## src/rtl/seg_digit_sequencer_pkg.sv

```systemverilog
// seg_digit_sequencer_pkg: shared RUN/PAUSE state type and counter width constants.
package seg_digit_sequencer_pkg;
    typedef enum logic {ST_RUN = 1'b0, ST_PAUSE = 1'b1} state_t;
    localparam int TICK_W = 24;
    localparam int DEB_W  = 20;
endpackage

```

## src/rtl/seg_btn_debounce.sv

```systemverilog
// seg_btn_debounce: 2-flop synchronizer, stability debouncer and one-cycle press pulse.
module seg_btn_debounce
    import seg_digit_sequencer_pkg::*;
#(
    parameter int DEB_CYCLES = 100000
) (
    input  logic clk,
    input  logic rst_n,
    input  logic i_btn,
    output logic o_level,
    output logic o_press
);
    logic [1:0]       r_sync;
    logic [DEB_W-1:0] r_cnt;
    logic             r_level;
    logic             r_press;
    logic             w_differ;
    logic             w_accept;

    assign w_differ = r_sync[1] != r_level;
    assign w_accept = w_differ && (r_cnt == DEB_W'(DEB_CYCLES - 1));
    assign o_level  = r_level;
    assign o_press  = r_press;

    // Accept a new level once it has differed for DEB_CYCLES consecutive cycles; pulse on rise only.
    always_ff @(posedge clk or negedge rst_n) begin
        if (!rst_n) begin
            r_sync  <= 2'b00;
            r_cnt   <= '0;
            r_level <= 1'b0;
            r_press <= 1'b0;
        end else begin
            r_sync  <= {r_sync[0], i_btn};
            r_cnt   <= (w_differ && !w_accept) ? r_cnt + 1'b1 : '0;
            r_level <= w_accept ? r_sync[1] : r_level;
            r_press <= w_accept && r_sync[1];
        end
    end
endmodule

```

## src/rtl/seg_digit_sequencer.sv

```systemverilog
// seg_digit_sequencer: hex digit with auto-advance tick, up/down step and run/pause buttons.
// Define SEQ_AUTOREPEAT_EN to add hold-to-repeat stepping on the up/down buttons.
module seg_digit_sequencer
    import seg_digit_sequencer_pkg::*;
#(
    parameter int TICK_DIV   = 10000000,
    parameter int DEB_CYCLES = 100000
) (
    input  logic       clk,
    input  logic       rst_n,
    input  logic       btn_up,
    input  logic       btn_down,
    input  logic       btn_run,
    output logic [3:0] digit,
    output logic       digit_valid,
    output logic       running
);
    logic              w_up_lvl, w_up_press;
    logic              w_dn_lvl, w_dn_press;
    logic              w_run_lvl, w_run_press;
    logic              w_lvl_unused;
    logic [1:0]        w_rep;
    logic              w_up, w_dn, w_step, w_term;
    state_t            r_state, w_state_next;
    logic [TICK_W-1:0] r_tick, w_tick_next;
    logic [3:0]        r_digit, w_digit_next;
    logic              r_valid;

    seg_btn_debounce #(.DEB_CYCLES(DEB_CYCLES)) u_up (
        .clk(clk), .rst_n(rst_n), .i_btn(btn_up), .o_level(w_up_lvl), .o_press(w_up_press)
    );
    seg_btn_debounce #(.DEB_CYCLES(DEB_CYCLES)) u_down (
        .clk(clk), .rst_n(rst_n), .i_btn(btn_down), .o_level(w_dn_lvl), .o_press(w_dn_press)
    );
    seg_btn_debounce #(.DEB_CYCLES(DEB_CYCLES)) u_run (
        .clk(clk), .rst_n(rst_n), .i_btn(btn_run), .o_level(w_run_lvl), .o_press(w_run_press)
    );

    assign w_lvl_unused = ^{w_run_lvl, w_up_lvl, w_dn_lvl};

`ifdef SEQ_AUTOREPEAT_EN
    localparam logic [TICK_W-1:0] REP_FIRST = TICK_W'(TICK_DIV / 2);
    localparam logic [TICK_W-1:0] REP_NEXT  = TICK_W'(((TICK_DIV / 8) > 1 ? (TICK_DIV / 8) : 1) - 1);
    logic [1:0] w_hold;
    assign w_hold = {w_dn_lvl, w_up_lvl};
    for (genvar g = 0; g < 2; g++) begin : g_rep
        logic [TICK_W-1:0] r_cnt;
        logic              r_first;
        assign w_rep[g] = w_hold[g] && (r_cnt == (r_first ? REP_FIRST : REP_NEXT));
        // Count cycles a button is held; first repeat after half a tick period, then every eighth.
        always_ff @(posedge clk or negedge rst_n) begin
            if (!rst_n) begin
                r_cnt   <= '0;
                r_first <= 1'b1;
            end else begin
                r_cnt   <= (!w_hold[g] || w_rep[g]) ? '0 : r_cnt + 1'b1;
                r_first <= !w_hold[g] ? 1'b1 : (w_rep[g] ? 1'b0 : r_first);
            end
        end
    end
`else
    assign w_rep = 2'b00;
`endif

    assign w_up   = w_up_press | w_rep[0];
    assign w_dn   = w_dn_press | w_rep[1];
    assign w_step = w_up | w_dn;
    assign w_term = (r_state == ST_RUN) && (r_tick == TICK_W'(TICK_DIV - 1));

    assign digit       = r_digit;
    assign digit_valid = r_valid;
    assign running     = r_state == ST_RUN;

    // RUN/PAUSE state register.
    always_ff @(posedge clk or negedge rst_n) begin
        if (!rst_n) r_state <= ST_RUN;
        else        r_state <= w_state_next;
    end

    // Next state, digit and tick: a step wins over a terminal tick and always restarts the tick period.
    always_comb begin
        w_state_next = w_run_press ? ((r_state == ST_RUN) ? ST_PAUSE : ST_RUN) : r_state;
        w_digit_next = (w_up && !w_dn) ? r_digit + 4'd1 :
                       (w_dn && !w_up) ? r_digit - 4'd1 :
                       (!w_step && w_term) ? r_digit + 4'd1 : r_digit;
        w_tick_next  = (w_step || w_term || r_state != ST_RUN || w_state_next != ST_RUN) ? '0 : r_tick + 1'b1;
    end

    // Digit, tick counter and one-cycle change strobe.
    always_ff @(posedge clk or negedge rst_n) begin
        if (!rst_n) begin
            r_digit <= 4'd0;
            r_tick  <= '0;
            r_valid <= 1'b0;
        end else begin
            r_digit <= w_digit_next;
            r_tick  <= w_tick_next;
            r_valid <= w_digit_next != r_digit;
        end
    end
endmodule

```

## config.mk

```make
export PLATFORM = asap7
export DESIGN_NAME = seg_digit_sequencer
export DESIGN_NICKNAME = d
export VERILOG_FILES = /design/src/rtl/seg_digit_sequencer_pkg.sv /design/src/rtl/seg_btn_debounce.sv /design/src/rtl/seg_digit_sequencer.sv
export SDC_FILE = /design/constraint.sdc
export NUM_CORES = 1
export LEC_CHECK = 0
export BUFFER_PORTS_ARGS = -buffer_cell BUFx4_ASAP7_75t_R
export CELL_PAD_IN_SITES_DETAIL_PLACEMENT = 0
export CELL_PAD_IN_SITES_GLOBAL_PLACEMENT = 1
export CORE_MARGIN = 0.5
export CORE_UTILIZATION = 56
export CORNER = BC
export CTS_CLUSTER_DIAMETER = 5
export DETAILED_ROUTE_END_ITERATION = 6
export PLACE_DENSITY_LB_ADDON = 0.08
export SYNTH_ARGS = -nofsm -noshare
export SYNTH_HDL_FRONTEND = slang
export SYNTH_SLANG_ARGS = --single-unit
```

## constraint.sdc

```tcl
# times in ps, capacitances in fF
create_clock -name clk -period 329 [get_ports clk]
set_input_delay 49.35 -clock clk [delete_from_list [all_inputs] [get_ports clk]]
set_output_delay 49.35 -clock clk [all_outputs]
set_load 2 [all_outputs]
```

Yosys cells after proc, flatten, opt, wreduce, memory -nomap -nowiden
Index checks and enable logic that the tools add are counted.
{ "totals": {"ff_bits": 102, "inputBits": 5, "out_inout_bits": 6, "wordCells": 63} }
{ "classes": {"add_sub_neg": 6, "n_eq_ne": 8, "muxes": 9, "n_bitwise": 2, "n_reduce_logical": 22} }
{ "ops": {"columns": ["op", "n"], "rows": [
  ["20-bit by 1-bit adder with 20-bit output, second input constant", 3],
  ["20-bit by 17-bit == test with 1-bit output, second input constant", 3],
  ["20-bit 2-to-1 mux", 3],
  ["24-bit by 1-bit adder with 24-bit output, second input constant", 1],
  ["24-bit == test, second input constant", 1],
  ["24-bit 2-to-1 mux", 1],
  ["1-bit logical AND", 13],
  ["4-bit 2-to-1 mux", 3],
  ["1-bit zero test", 6],
  ["4-bit by 1-bit adder with 4-bit output, second input constant", 1],
  ["4-bit != test", 1],
  ["4-bit by 1-bit subtractor with 4-bit output, second input constant", 1],
  ["1-bit logical OR", 3],
  ["1-bit != test", 3],
  ["1-bit 2-to-1 mux", 2],
  ["1-bit NOT", 1],
  ["1-bit bitwise OR", 1]
]} }

Depth between registers and ports, before layout
Gate-level depths: netlist of the first run.
{ "logic_depth": {"depth_word": 7, "ltp_mapped": 7, "ltp_nobuf": 4} }

By module
Synthesis of the first run repeated with hierarchy kept, for this count alone.
{ "hier_totals": {"hier_cells": 478, "area_unflattened_um2": 76.180} }
{ "modules_own_cells": {"columns": ["mod", "n_inst", "cells_each", "area_per_inst_um2", "seq_area_each_um2"], "rows": [
  ["seg_btn_debounce", 3, 111, 17.656, 9.098],
  ["seg_digit_sequencer", 1, 145, 23.211, 11.372]
]} }

Worst setup path after synthesis of the first run
OpenSTA, ideal clock, no wires.
{ "synth_path": {"path_type": "register to register", "startpoint": "register r_tick[0]", "endpoint": "register r_tick[11]", "setup_time_ps": 14.9, "arrival_ps": 191.0, "required_time_ps": 314.1, "setup_slack_ps": 123.1, "path_stages_with_launch": 6, "path_buffers": 1, "period_less_slack_ps": 205.9, "cell_sequence": "DFFASRHQNx1 -> OR4x1 -> BUFx3 -> OR5x1 -> XOR2x2 -> AND3x1"} }
{ "synth_via": {"elab_chain_len": 6, "elab_cells_between_ends": 7, "classes_between": "add/sub: 1; eq/ne: 1; mux: 1; reduce/logical: 4"} }
{ "synth_lines": {"columns": ["item", "line", "text"], "rows": [
  ["start, declared", "seg_digit_sequencer.sv:25", "logic [TICK_W-1:0] r_tick, w_tick_next;"],
  ["start signal, assigned", "seg_digit_sequencer.sv:97", "r_tick <= w_tick_next;"],
  ["branches (longest 5 deep; another with 24-bit by 1-bit adder with 24-bit output)", null, null],
  ["24-bit 2-to-1 mux (*)", "seg_digit_sequencer.sv:86", "w_tick_next = (w_step || w_term || r_state != ST_RUN || w_state_next != ST_RUN) ? '0 : r_tick + 1'b1;"],
  ["named net w_tick_next[11]", "seg_digit_sequencer.sv:25", null]
]} }
Mark *: on every way through the listed nets, which the timed path passes.
A chain may end at the register's enable or synchronous reset.

Final worst setup path of the first run
{ "layout_path": {"startpoint": "register u_up.r_cnt[0]", "endpoint": "register u_up.r_cnt[9]"} }
{ "layout_via": {"elab_chain_len": 5, "elab_cells_between_ends": 6, "classes_between": "add/sub: 1; eq/ne: 1; mux: 1; reduce/logical: 3"} }
{ "layout_lines": {"columns": ["item", "line", "text"], "rows": [
  ["start, declared", "seg_btn_debounce.sv:14", "logic [DEB_W-1:0] r_cnt;"],
  ["start signal, assigned", "seg_btn_debounce.sv:34", "r_cnt <= (w_differ && !w_accept) ? r_cnt + 1'b1 : '0;"],
  ["branches (longest 4 deep; another with 20-bit by 1-bit adder with 20-bit output)", null, null],
  ["20-bit 2-to-1 mux (*)", "seg_btn_debounce.sv:34", null]
]} }
Mark *: on every way between the ends.

==> impl.org, run 1 <==
** Clock network
- Counting the buffers created by CTS gives 9.
- TritonCTS built the clock tree.
- Reg clk slew, reported paths :: about 22 ps
- Buffers from clock root to sink, at most :: 2
- Max H-tree Level :: 3
- The tree is rooted in a BUFx4_ASAP7_75t_R.
- Total of cells resized after clock tree synthesis :: 0
- The tree built by TritonCTS fans out to 102 sinks.
- Source-to-sink clock delay at the later pin of the worst-skew pair :: 51 ps

** Synthesis
- Summing the areas of all xor and xnor instances in the mapped netlist gives between 4 and 5% of the synthesized area.
- After synthesis the netlist holds a flip-flop and latch count of approximately 100.
- Syn_area_per_cell :: around 0.16 sq um
- Synthesized-area fraction occupied by ao, oa, aoi and oai cells :: roughly an eighth
- Number of synthesis warnings :: 1
- The synthesized netlist contains 29 unique library cells.
- After synthesis, the share of flip-flops with an asynchronous set or reset is 100%.
- Synthesized-area fraction occupied by adder cells :: 0%
- Sequential elements use ~48% of the synthesized area.
- Main combinational cell family by area after synthesis :: simple AND/OR/NAND/NOR gates
- Summing every instance area after synthesis gives a little over 80 sq um.
- Synthesis produced between 500 and 600 cells.
- Simple-gate share of the synthesized area :: between 30% and 40%
- Main synth FF type :: DFFASRHQNx1_ASAP7_75t_R

** Timing
- Final hold vios :: 0
- Adding up every negative setup slack in the final design gives 0 ps.
- On the final layout, the worst clock skew is 4.63 ps.
- For the pin with the worst max-slew slack, the measured transition is around 230 ps.
- Setup violations remaining at the end of the flow were counted as 0.
- RSZ-0062 raised after global routing :: no
- The number of max-slew violations in the final report came to 0.
- Final Cycle Share :: about 78%
- Hold Slack :: around 12 ps
- Worst slew margin :: 27.0%
- Shortest period the worst path allows :: 257 ps
- Maximum clock rate :: between 3000 and 4000 MHz

** Worst setup path
- CP Class :: register to register
- The slowest stage of the critical path is the OR3x1_ASAP7_75t_R cell.
- Data arrival time of the worst path :: just under 300 ps
- The setup check on the worst reg-to-reg path leaves a slack of 72 ps.
- Launching element type of the critical path :: register
- Cells along the critical path :: OR5x1, OR3x1, XOR2x2, AND2x2
- STA puts the critical path data required time at between 300 and 400 ps.
- The kind of cell with the highest combined delay along the critical path is simple AND/OR/NAND/NOR gates.
- Together, buffers and inverters on the worst path number 0.
- Delay of the slowest cell on the worst path :: approximately 69 ps
- Crit path max fanout :: 18
- The worst setup path is captured at a register.

** Place
- Number of buffer cells added on primary ports :: 10
- Counting tap cells, the placed design contains a total of a little under 700 instances.
- The congestion estimate from routability-driven global placement came to between 0.5 and 0.6.
- After detailed placement, the total cell area comes to around 87 sq um.
- HPWL after detailed placement :: 843 microns

** Die
- The die is around 13 microns wide.
- The die covers approximately 170 sq um.
- During I/O placement, the number of pins put on the boundary was 11.
- Initial core utilization :: 57.0%
- The floorplan has 44 rows.
- Die extent in y :: approximately 13 microns
- The floorplan step defined a core boundary enclosing about 140 sq um.

** Route
- Aggregate routed wire length :: 1.26 mm
- After detailed routing, the average wire length per cell comes to between 1.5 and 2 microns.
- In the routed layout, each cell is associated on average with a via count of about 7.3.
- Number of iterations in the first detailed-routing pass :: 3
- After detailed routing, the number of remaining DRC violations is 0.
- Detailed routing inserted a total of approximately 5200 vias.
- The detailed router finished its first iteration with around 180 violations.
- In this run the remaining antenna-violating nets after routing total 0.

** Run status
- Status :: complete, no violations

** Global routing
- The via count of the first global-routing pass came to between 4000 and 5000.
- The first global-routing pass estimated roughly 2.1 mm of wire.
- GRT overflow :: 0
- Global router's overall resource usage :: about a tenth
- Entering global routing, the biggest net connects around 100 pins.

** Pwr
- Share of power burned in registers :: 46.0%
- Logic gate share of total power :: 6.4%
- Clock network fraction of total power :: roughly 48%
- For this design the static power due to leakage is approximately 39 nW.
- Largest vdd supply drop :: 0.00284 V
- P_int :: between 400 and 500 uW
- Summed over all nets, the switching power comes to 190 uW.
- Net switching is a little under a third of the power.
- Tot Pwr :: around 600 uW
- Power density over the cells :: ~7000 nW/um^2

** Cells and area
- Filler instances :: 733
- The repair_antennas step left the layout with diodes totalling 0.
- Growth of design area from synthesis to finish :: 9.28%
- After the flow finishes, the layout carries non-filler instances totaling slightly above 700.
- Cells with a size suffix above 1 make up between 10% and 20% of the layout.
- Final Instance Area :: 88.8 sq um
- The net count of the finished layout is 625.

** Job
- Max Cap Violations :: 0

** Worst hold path
- Worst hold path type :: input port to register
-- metal layers --
layer  routed length [microns]  GRT usage, %  vias up
M2                         496          22.9     2975
M5                          12          1.70        0
M3                         656          19.8      233
M6                           0             0        0
M7                           0             0        -
M4                          92          2.93       19
M1                           -             -     1998
-- synth_stat cells (2+ instances only) --
| cell | count | share of area [%] |
|---|---|---|
| BUFx6f_ASAP7_75t_R | 9 | 1.6 |
| AOI21x1_ASAP7_75t_R | 2 | 0.29 |
| OA211x2_ASAP7_75t_R | 24 | 3.4 |
| OAI21x1_ASAP7_75t_R | 49 | 7.0 |
| NOR3x1_ASAP7_75t_R | 6 | 1.2 |
| OA31x2_ASAP7_75t_R | 2 | 0.54 |
| INVx1_ASAP7_75t_R | 30 | 1.6 |
| NOR2x1_ASAP7_75t_R | 7 | 0.75 |
| AND2x2_ASAP7_75t_R | 15 | 1.6 |
| BUFx2_ASAP7_75t_R | 14 | 1.3 |
| NAND2x1_ASAP7_75t_R | 32 | 3.4 |
| XOR2x2_ASAP7_75t_R | 21 | 4.1 |
| AND3x1_ASAP7_75t_R | 41 | 4.4 |
| NAND3x1_ASAP7_75t_R | 3 | 0.59 |
| AO31x2_ASAP7_75t_R | 2 | 0.57 |
| OR3x1_ASAP7_75t_R | 47 | 5.1 |
| DFFASRHQNx1_ASAP7_75t_R | 102 | 48 |
| BUFx3_ASAP7_75t_R | 3 | 0.32 |
| OR4x1_ASAP7_75t_R | 28 | 3.5 |
| XNOR2x2_ASAP7_75t_R | 3 | 0.59 |
| OR5x1_ASAP7_75t_R | 17 | 2.4 |
| AND4x1_ASAP7_75t_R | 23 | 2.9 |
| AND5x1_ASAP7_75t_R | 10 | 1.4 |
| OR2x2_ASAP7_75t_R | 26 | 2.8 |
-- path summary, 6_finish.rpt --
check / start / endpoint / cells after the start
min: btn_down / u_down.r_sync[0] / 2
min in group asynchronous: rst_n / u_run.r_cnt[9] / 1
max in group asynchronous: rst_n / r_tick[4] / 1
min reg2reg: u_run.r_sync[0] / u_run.r_sync[1] / 1
max reg2reg: u_up.r_cnt[0] / u_up.r_cnt[9] / 4
max: u_up.r_cnt[0] / u_up.r_cnt[9] / 4
-- timing repair --
action | in CTS | in global routing
endpoints found under the hold margin | 3 | 0
hold buffers | 3 | 0
setup buffers | 0 | 0
-- cell families (layout without fill, tap and decap cells) --
group / Yosys count / count (layout)
AO/OA/AOI/OAI: 82 / 82
other: 1 / 102
AND/OR/NAND/NOR: 256 / 256
flip-flops: 102 / 102
XOR/XNOR: 24 / 24
buffers and inverters: 56 / 59
-- layout by cell type, fill, tap and decap left out, drive strengths merged, types with 2 or more instances in the layout --
master / instances
AND2: 16
AND3: 41
AND4: 23
AND5: 10
AO31: 2
AOI21: 2
BUF: 26
DFFASRHQN: 102
INV: 33
NAND2: 32
NAND3: 3
NOR2: 7
NOR3: 6
OA211: 24
OA31: 2
OAI21: 49
OR2: 26
OR3: 47
OR4: 28
OR5: 17
TIEHI: 102
XNOR2: 3
XOR2: 21
-- sequential cells by signal, indices dropped and copies added, names as in the netlist --
signal and cells:
u_down.r_cnt 20, u_down.o_level 1, u_up.r_sync 2, u_up.o_press 1, digit 4, u_run.o_level 1, u_down.r_sync 2, u_run.r_sync 2
digit_valid 1, u_down.o_press 1, u_up.o_level 1, u_run.r_cnt 20, r_tick 24, u_run.o_press 1, r_state 1, u_up.r_cnt 20
-- power groups by stage --
| stage | Sequential, mW | Combinational, mW | Clock (mW) |
|---|---|---|---|
| after floorplan | 0.286 | 0.0270 | 0 |
| after detailed placement | 0.287 | 0.0379 | 0 |
| after global routing | 0.278 | 0.0418 | 0.303 |
| after CTS | 0.278 | 0.0387 | 0.291 |
| after global placement | 0.287 | 0.0378 | 0 |
| final | 0.278 | 0.0389 | 0.287 |
-- layout make-up --
class	count	area [sq um]	share of cell area (%)
tap	88	2.57	2.89
tie	102	4.46	5.03
clock buffer	13	1.63	1.84
clock inverter	3	0.277	0.312
inverter	30	1.31	1.48
timing repair buffer	13	1.24	1.40
sequential	102	38.7	43.6
multi-input combinational	362	38.6	43.5
-- per-stage QoR --
| stage | worst slack (ps) | utilization [%] |
|---|---|---|
| 6_report | 71.9 | 62.3 |
| 3_3_place_gp | 83.3 | 60.8 |
| 2_1_floorplan | 123 | - |
| 4_1_cts | 75.8 | 62.3 |
| 3_5_place_dp | 79.9 | 60.8 |
| 5_1_grt | 67.9 | 62.3 |
Power figures use the tool's default switching activity.
==> run 2: changes to the inputs <==
Settings changed: CORE_UTILIZATION 56 to 52.
Clock period 329 ps to 241 ps, I/O delays scaled along.
==> run 2 against run 1 <==
Against the previous run:
- clock power up 31%
- fmax rose by 16%
- clock-buffer cell count down 1
- sequential cell count is the same
- first-iteration DRC count fell by 18%
- global-route usage decreased by 0.35 points
- register-to-register slack lost 52 ps
- combinational power is 49% higher
- critical path type unchanged
- highest routed layer unchanged
==> impl.org, run 2 (synthesized netlist as in run 1, its figures left out) <==
** Timing
- Shortest period the worst path allows :: 221 ps (was 257 ps)
- The number of setup violations in the final report is 0 (unchanged).
- The worst hold margin is 3.02 ps (was 12.1 ps).
- The relative max-transition margin came to 64.1% (was 27.0%).
- Final Cycle Share :: 91.7% (was 78.2%)
- Slew @ Worst Pin :: 115 ps (was 234 ps)
- Max Transition Viols Final :: 0 (unchanged)
- The final total negative setup slack came to 0 ps (unchanged).
- The highest attainable clock frequency is 4530 MHz (was 3890 MHz).
- The hold violation count in the final report is 0 (unchanged).
- RSZ-0062 raised after global routing: no (unchanged).
- Final setup skew :: 4.57 ps (was 4.63 ps)

** Pwr
- Largest vdd supply drop :: 0.00300 V (was 0.00284 V)
- The sequential share of power is 46.5% (was 46.0%).
- The power density of the placed cells is 8960 nW/um^2 (was 6810 nW/um^2).
- Logic gate share of total power :: 7.1% (was 6.4%)
- The net switching component of the power was 259 uW (was 190 uW).
- The internal power summed over all cells is 555 uW (was 414 uW).
- Switching share of power :: 31.8% (was 31.5%)
- The reported leakage power is 41.9 nW (was 39.0 nW).
- The relative contribution of the clock network to total power was 46.3% (was 47.6%).

** Global routing
- Global routing M2 resource utilization :: 22.8% (was 22.9%)
- Fraction of M4 tracks used by global routing :: 2.10% (was 2.93%)
- Number of global-route vias before repair :: 4873 (was 4702)
- Global router's overall resource usage :: 9.30% (was 9.65%)
- Pin count of the biggest net entering global routing :: 49 (was 103)
- The first-pass GRT wire length was 2.23 mm (was 2.13 mm).
- The global route total overflow came to 0 (unchanged).
- Global routing's busiest layer :: M2 (unchanged)
- Grt M3 use :: 18.6% (was 19.8%)

** Worst setup path
- Origin of the critical flop-to-flop path :: u_up.r_cnt[1] (was u_up.r_cnt[0])
- The worst reg-to-reg setup slack is 20 ps (was 72 ps).
- Launching element type of the critical path :: register (unchanged)
- Data arrival time of the worst path :: 258 ps (was 295 ps)
- The number of cells on the worst reg-to-reg path was 5 (was 4).
- The start-to-end type of the worst setup path was register to register (unchanged).
- The critical path required time was 278 ps (was 367 ps).
- Crit Reg-Reg Endpoint :: u_up.r_cnt[15] (was u_up.r_cnt[9])
- Crit end category :: register (unchanged)
- Critical path destination :: u_up.r_cnt[15] (was u_up.r_cnt[9])
- Crit path max fanout :: 10 (was 18)
- Worst setup path start :: u_up.r_cnt[1] (was u_up.r_cnt[0])

** Clock network
- CTS tree :: built (unchanged)
- Number of sinks on the clock net :: 102 (unchanged)
- Source-to-sink clock delay at the later pin of the worst-skew pair :: 50 ps (was 51 ps)
- The buffer cell driving the clock tree root is BUFx4_ASAP7_75t_R (unchanged).
- The clock transition time at the flip-flop clock pins of the worst setup and hold paths was 23 ps (was 22 ps).
- Max H-tree Level :: 3 (unchanged)
- Buffers from clock root to sink, at most :: 2 (unchanged)
- The total CTS buffers is 9 (unchanged).

** Die
- The number of cell rows was 46 (was 44).
- The initial core utilization came to 52.7% (was 57.0%).
- Horizontal die dimension :: 13.5 microns (was 13.0 microns)
- The vertical die dimension came to 13.5 microns (was 13.0 microns).
- The placeable core area is 154 sq um (was 142 sq um).
- Area of the die :: 182 sq um (was 170 sq um)
- The boundary pin count came to 11 (unchanged).

** Place
- The sum of net half-perimeters after detailed placement came to 904 microns (was 843 microns).
- Number of buffer cells added on primary ports :: 10 (unchanged)
- The routability congestion estimate from global placement is 0.585 (was 0.548).

** Cells and area
- The fraction of final layout cells sized beyond drive strength 1 came to 22.6% (was 19.8%).
- The final core utilization was 58.9% (was 62.3%).
- Top library cells by usage in the layout, fill and taps aside :: DFFASRHQNx1_ASAP7_75t_R, TIEHIx1_ASAP7_75t_R, OAI21x1_ASAP7_75t_R (unchanged)
- Growth of design area from synthesis to finish :: 11.8% (was 9.28%)
- The number of antenna repair diodes came to 0 (unchanged).
- Max FFs per register :: 24 (unchanged)
- Top reg by flops :: r_tick (unchanged)
- Fin nets :: 647 (was 625)

** Route
- The number of search-and-repair iterations in the first detailed-routing pass was 4 (was 3).
- Routed M4 length :: 67 microns (was 92 microns)
- The via count of the routed design is 5339 (was 5225).
- Antenna-violating nets left :: 0 (unchanged)
- Detail Route M3 WL :: 687 microns (was 656 microns)
- DRT M2 WL :: 551 microns (was 496 microns)
- The final wirelength was 1.32 mm (was 1.26 mm).
- First DRT Iteration DRCs :: 147 (was 179)
- The routed wirelength normalized by instance count came to 1.79 microns (was 1.76 microns).
- The per-cell via count in the routed design came to 7.22 (was 7.33).
- # DRC :: 0 (unchanged)

** Run status
- Status :: complete, no violations (unchanged)

** Job
- Max Cap Violations :: 0 (unchanged)

** Worst hold path
- Worst hold path type :: input port to asynchronous set/reset pin (was input port to register)
==> run 2: cell count changes in the layout (fill, tap and decap cells not counted) <==
| cell | previous run | this run |
|---|---|---|
| BUFx3_ASAP7_75t_R | 0 | 15 |
| BUFx2_ASAP7_75t_R | 4 | 7 |
| BUFx6f_ASAP7_75t_R | 0 | 3 |
| INVx3_ASAP7_75t_R | 1 | 3 |
| BUFx12_ASAP7_75t_R | 2 | 1 |
| BUFx8_ASAP7_75t_R | 1 | 2 |
| INVx5_ASAP7_75t_R | 2 | 1 |
==> run 2: power groups by stage <==
stage	clock network (mW)	registers (mW)	logic (mW)
6_report	0.377	0.379	0.0581
3_3_place_gp	0	0.391	0.0547
2_1_floorplan	0	0.391	0.0368
4_1_cts	0.385	0.379	0.0578
3_5_place_dp	0	0.391	0.0552
5_1_grt	0.403	0.379	0.0622
==> run 2: worst min path at each step <==
stage                      end             from
2_1_floorplan         digit[0]            rst_n
3_3_place_gp   u_run.r_sync[1]  u_run.r_sync[0]
3_5_place_dp   u_run.r_sync[1]  u_run.r_sync[0]
4_1_cts              r_tick[2]            rst_n
5_1_grt              r_tick[2]            rst_n
6_report             r_tick[2]            rst_n
==> run 2: per-stage QoR <==
step / cell area [sq um] / power, mW / worst slack, ps / std cells
after floorplan: 85.7 / 0.428 / 35.1 / 622
after global routing: 90.8 / 0.844 / 14.8 / 739
after detailed placement: 88.5 / 0.446 / 26.8 / 716
final: 90.8 / 0.814 / 20.0 / 739
after CTS: 90.8 / 0.821 / 22.1 / 739
after global placement: 88.5 / 0.446 / 29.7 / 716
==> run 2: worst max-delay path, stage by stage, from the launching register on <==
cell,delay (ps)
DFFASRHQNx1_ASAP7_75t_R,54
OR5x1_ASAP7_75t_R,59
OR3x1_ASAP7_75t_R,35
BUFx3_ASAP7_75t_R,24
OAI21x1_ASAP7_75t_R,11
OA211x2_ASAP7_75t_R,20
==> run 2: repair_timing <==
item                                   in CTS  in global routing
endpoints found under the hold margin       9                  0
resized for setup                           0                  0
hold buffers                                7                  0
setup buffers                               0                  0
==> run 2: cell type report <==
class,count,area (sq um)
tap,92,2.68
tie,102,4.46
multi-input combinational,362,38.6
fill,807,63.4
clock inverter,4,0.321
clock buffer,12,1.50
timing repair buffer,35,3.28
inverter,30,1.31
sequential,102,38.7
==> run 2: metal layers <==
layer  part of all wire (%)  vias to the layer above
M2                       42                     3108
M1                        -                     2042
M3                       52                      174
M4                      5.1                       15
M7                        0                        -
M5                      1.3                        0
M6                        0                        0
==> run 3: changes to the inputs <==
Settings changed: ABC_AREA set to 1, BUFFER_PORTS_ARGS -buffer_cell BUFx4_ASAP7_75t_R to -buffer_cell BUFx2_ASAP7_75t_R, HOLD_SLACK_MARGIN set to 2.0.
==> run 3 against run 2 <==
Against the previous run:
- setup slack improved by 3.5 ps
- routed wire length fell by 0.38%
- register-to-register slack improved by 3 ps
- global-route usage fell by 0.40 points
- total power fell by 5.0%
- critical path depth rose by 1
- hold slack improved by 4.4 ps
- first-iteration DRC count fell by 20%
- final cell count rose by 15%
- cell area rose by 6.6%
- combinational power rose by 3%
- clock skew fell by 0.90 ps
- largest cell class is now multi-input combinational cells
- largest power group unchanged
- highest routed layer unchanged
==> impl.org, run 3 <==
** Run status
- Status :: complete, no violations (unchanged)

** Cells and area
- The final core utilization came to 59.4% (was 58.9%).
- The number of nets in the layout was 757 (was 647).
- The final non-filler cell area was 96.9 sq um (was 90.8 sq um).
- Top library cells by usage in the layout, fill and taps aside: DFFASRHQNx1_ASAP7_75t_R, TIEHIx1_ASAP7_75t_R, NAND2x1_ASAP7_75t_R (was DFFASRHQNx1_ASAP7_75t_R, TIEHIx1_ASAP7_75t_R, OAI21x1_ASAP7_75t_R).
- The largest register by flop count is r_tick (unchanged).
- The fraction of final layout cells sized beyond drive strength 1 is 16.2% (was 22.6%).
- Growth of design area from synthesis to finish :: 11.7% (was 11.8%)
- Filler instances :: 908 (was 807)
- The final non-filler cell total came to 849 (was 739).
- Number of antenna cells inserted :: 0 (unchanged)
- The number of flip-flops under the largest register name is 24 (unchanged).

** Timing
- The hold violation count in the final report came to 0 (unchanged).
- RSZ-0062 raised after global routing: no (unchanged).
- Final setup skew :: 3.67 ps (was 4.57 ps)
- Slew @ Worst Pin :: 87.0 ps (was 115 ps)
- Worst slew margin :: 72.8% (was 64.1%)
- Maximum clock rate :: 4600 MHz (was 4530 MHz)
- Shortest period the worst path allows :: 218 ps (was 221 ps)
- The final total negative setup slack is 0 ps (unchanged).
- Max Transition Viols Final :: 0 (unchanged)
- The number of setup violations in the final report was 0 (unchanged).
- Final Cycle Share :: 90.2% (was 91.7%)

** Place
- Number of buffer cells added on primary ports :: 10 (unchanged)
- The cell count after placement came to 828 (was 716).
- The cell area reported after detailed placement is 94.9 sq um (was 88.5 sq um).
- HPWL after detailed placement :: 997 microns (was 904 microns)
- The routability congestion estimate from global placement is 0.558 (was 0.585).

** Synthesis
- The leading cell type by number of instances after synthesis was DFFASRHQNx1_ASAP7_75t_R (unchanged).
- Yosys cell types :: 30 (was 29)
- The fraction of registers with async set or reset after synthesis is 100% (unchanged).
- Number of synthesis warnings :: 1 (unchanged)
- Syn Std Cell Area :: 86.8 sq um (was 81.2 sq um)
- The cell count after synthesis came to 620 (was 521).
- The sequential-to-total area share from yosys stat came to 44.6% (was 47.6%).
- Dominant cells by area after synthesis :: DFFASRHQNx1_ASAP7_75t_R, NAND2x1_ASAP7_75t_R, NOR2x1_ASAP7_75t_R (was DFFASRHQNx1_ASAP7_75t_R, OAI21x1_ASAP7_75t_R, OR3x1_ASAP7_75t_R)
- The post-synthesis average cell area is 0.140 sq um (was 0.156 sq um).
- Area leader, netlist :: DFFASRHQNx1_ASAP7_75t_R (unchanged)
- The most common flop cell mapped by yosys was DFFASRHQNx1_ASAP7_75t_R (unchanged).
- FF+latch count, synth :: 102 (unchanged)
- Leading cell types by count after synthesis: DFFASRHQNx1_ASAP7_75t_R, NAND2x1_ASAP7_75t_R, NOR2x1_ASAP7_75t_R (was DFFASRHQNx1_ASAP7_75t_R, OAI21x1_ASAP7_75t_R, OR3x1_ASAP7_75t_R).
- The fraction of post-synthesis cell area in the top cell type by area is 44.6% (was 47.6%).

** Route
- Number of iterations in the first detailed-routing pass :: 3 (was 4)
- The number of routed nets with antenna violations came to 0 (unchanged).
- First DRT Iteration DRCs :: 118 (was 147)
- # DRC :: 0 (unchanged)
- The routed wirelength normalized by instance count was 1.55 microns (was 1.79 microns).
- The via count of the routed design was 5362 (was 5339).
- Average vias per placed instance :: 6.32 (was 7.22)
- Aggregate routed wire length :: 1.32 mm (about the same)

** Clock network
- The number of setup buffers added after CTS came to 0 (unchanged).
- Number of sinks on the clock net :: 102 (unchanged)
- Max H-tree Level :: 3 (unchanged)
- The buffer cell driving the clock tree root was BUFx4_ASAP7_75t_R (unchanged).
- The TritonCTS clock tree is built (unchanged).
- Source-to-sink clock delay at the later pin of the worst-skew pair :: 49 ps (was 50 ps)
- Cts hold-fix bufs :: 7 (unchanged)
- Reg clk slew, reported paths :: 21 ps (was 23 ps)
- The post-cts repair resize count was 0 (unchanged).
- Buffers from clock root to sink, at most :: 2 (unchanged)
- Clock buffer count from CTS :: 9 (unchanged)

** Worst setup path
- The worst reg-to-reg setup slack came to 23 ps (was 20 ps).
- Worst Reg2Reg Path Length in Cells :: 6 (was 5)
- The beginning of the worst register-to-register path was u_run.r_cnt[0] (was u_up.r_cnt[1]).
- Data arrival time of the worst path :: 252 ps (was 258 ps)
- The endpoint type of the worst setup path is a register (unchanged).
- The critical-path maximum fanout was 8 (was 10).
- The startpoint type of the worst setup path was a register (unchanged).
- Crit Reg-Reg Endpoint :: u_run.r_cnt[17] (was u_up.r_cnt[15])
- Data required time of the worst path :: 276 ps (was 278 ps)
- The start-to-end type of the worst setup path was register to register (unchanged).

** Global routing
- The largest net degree at the start of global routing was 33 (was 49).
- First-pass GRT wire length :: 2.27 mm (was 2.23 mm)
- The total track usage was 8.90% (was 9.30%).
- Number of global-route vias before repair :: 5011 (was 4873)
- GRT overflow :: 0 (unchanged)

** Worst hold path
- The type of the tightest min-delay check is input port to asynchronous set/reset pin (unchanged).

** Die
- The total die area was 194 sq um (was 182 sq um).
- The placeable core area is 163 sq um (was 154 sq um).
- The number of cell rows is 47 (was 46).
- The boundary pin count is 11 (unchanged).
- Die extent in y :: 13.9 microns (was 13.5 microns)
- Horizontal die dimension :: 13.9 microns (was 13.5 microns)
- Initial core utilization :: 53.2% (was 52.7%)

** Pwr
- The peak ir drop on the vdd network is 0.00278 V (was 0.00300 V).
- Power density over the cells :: 7980 nW/um^2 (was 8960 nW/um^2)
- Tot Pwr :: 773 uW (was 814 uW)
- The reported leakage power is 44.5 nW (was 41.9 nW).

** Job
- The max-capacitance violation count was 0 (unchanged).
-- run 3: how the worst max path moves through the flow --
stage               slack [ps]              end  depth (start not counted)      startpoint
floorplan                   30        r_tick[3]                          8       r_tick[0]
global placement            32  u_run.r_cnt[17]                          6  u_run.r_cnt[0]
detailed placement          29  u_run.r_cnt[17]                          6  u_run.r_cnt[0]
CTS                         24  u_run.r_cnt[17]                          6  u_run.r_cnt[0]
global route                15  u_run.r_cnt[17]                          6  u_run.r_cnt[0]
finish                      23  u_run.r_cnt[17]                          6  u_run.r_cnt[0]
-- run 3: per-layer routing --
metal	global-route usage [%]	up-vias	wire length, microns
M7	0	-	0
M6	0	0	0
M1	-	2136	-
M4	1.54	20	61
M2	21.8	3052	568
M3	17.8	154	666
M5	2.46	0	24
-- run 3: per-stage QoR --
stage	setup slack, ps	hold slack, ps
after floorplan	29.8	19.2
after detailed placement	28.7	32.2
after global routing	15.3	3.21
after CTS	24.5	5.33
after global placement	32.3	31.2
final	23.5	7.39
-- run 3: power breakdown --
group	switching [mW]	total, mW	internal (mW)
clock network	0.207	0.338	0.131
registers	0.00562	0.376	0.371
logic	0.0450	0.0597	0.0146
total	0.258	0.773	0.516
-- run 3: cell type report --
| type | instances | area (sq um) | share of cell area (%) |
|---|---|---|---|
| flip-flops and latches | 102 | 38.7 | 39.9 |
| well taps | 94 | 2.74 | 2.83 |
| clock buffers | 11 | 1.22 | 1.26 |
| inverters | 90 | 4.07 | 4.20 |
| tie cells | 102 | 4.46 | 4.60 |
| repair buffers | 28 | 2.32 | 2.39 |
| multi-input cells | 419 | 43.2 | 44.5 |
| clock inverters | 3 | 0.248 | 0.256 |
-- run 3: logic make-up after synthesis --
| group | synth area share, % |
|---|---|
| AOI/OAI and AO/OA | 8.54 |
| xor gates and xnor gates | 2.22 |
| buffers and inverters | 5.65 |
| DFF | 44.6 |
| other | 0.0504 |
| and+or+nand+nor | 39.0 |
-- run 3: critical path, stage by stage (launching register included) --
cell,delay (ps)
DFFASRHQNx1_ASAP7_75t_R,51
NOR2x1_ASAP7_75t_R,14
NAND2x1_ASAP7_75t_R,30
NOR2x1_ASAP7_75t_R,32
AND3x1_ASAP7_75t_R,37
AND2x2_ASAP7_75t_R,28
NOR3x1_ASAP7_75t_R,10
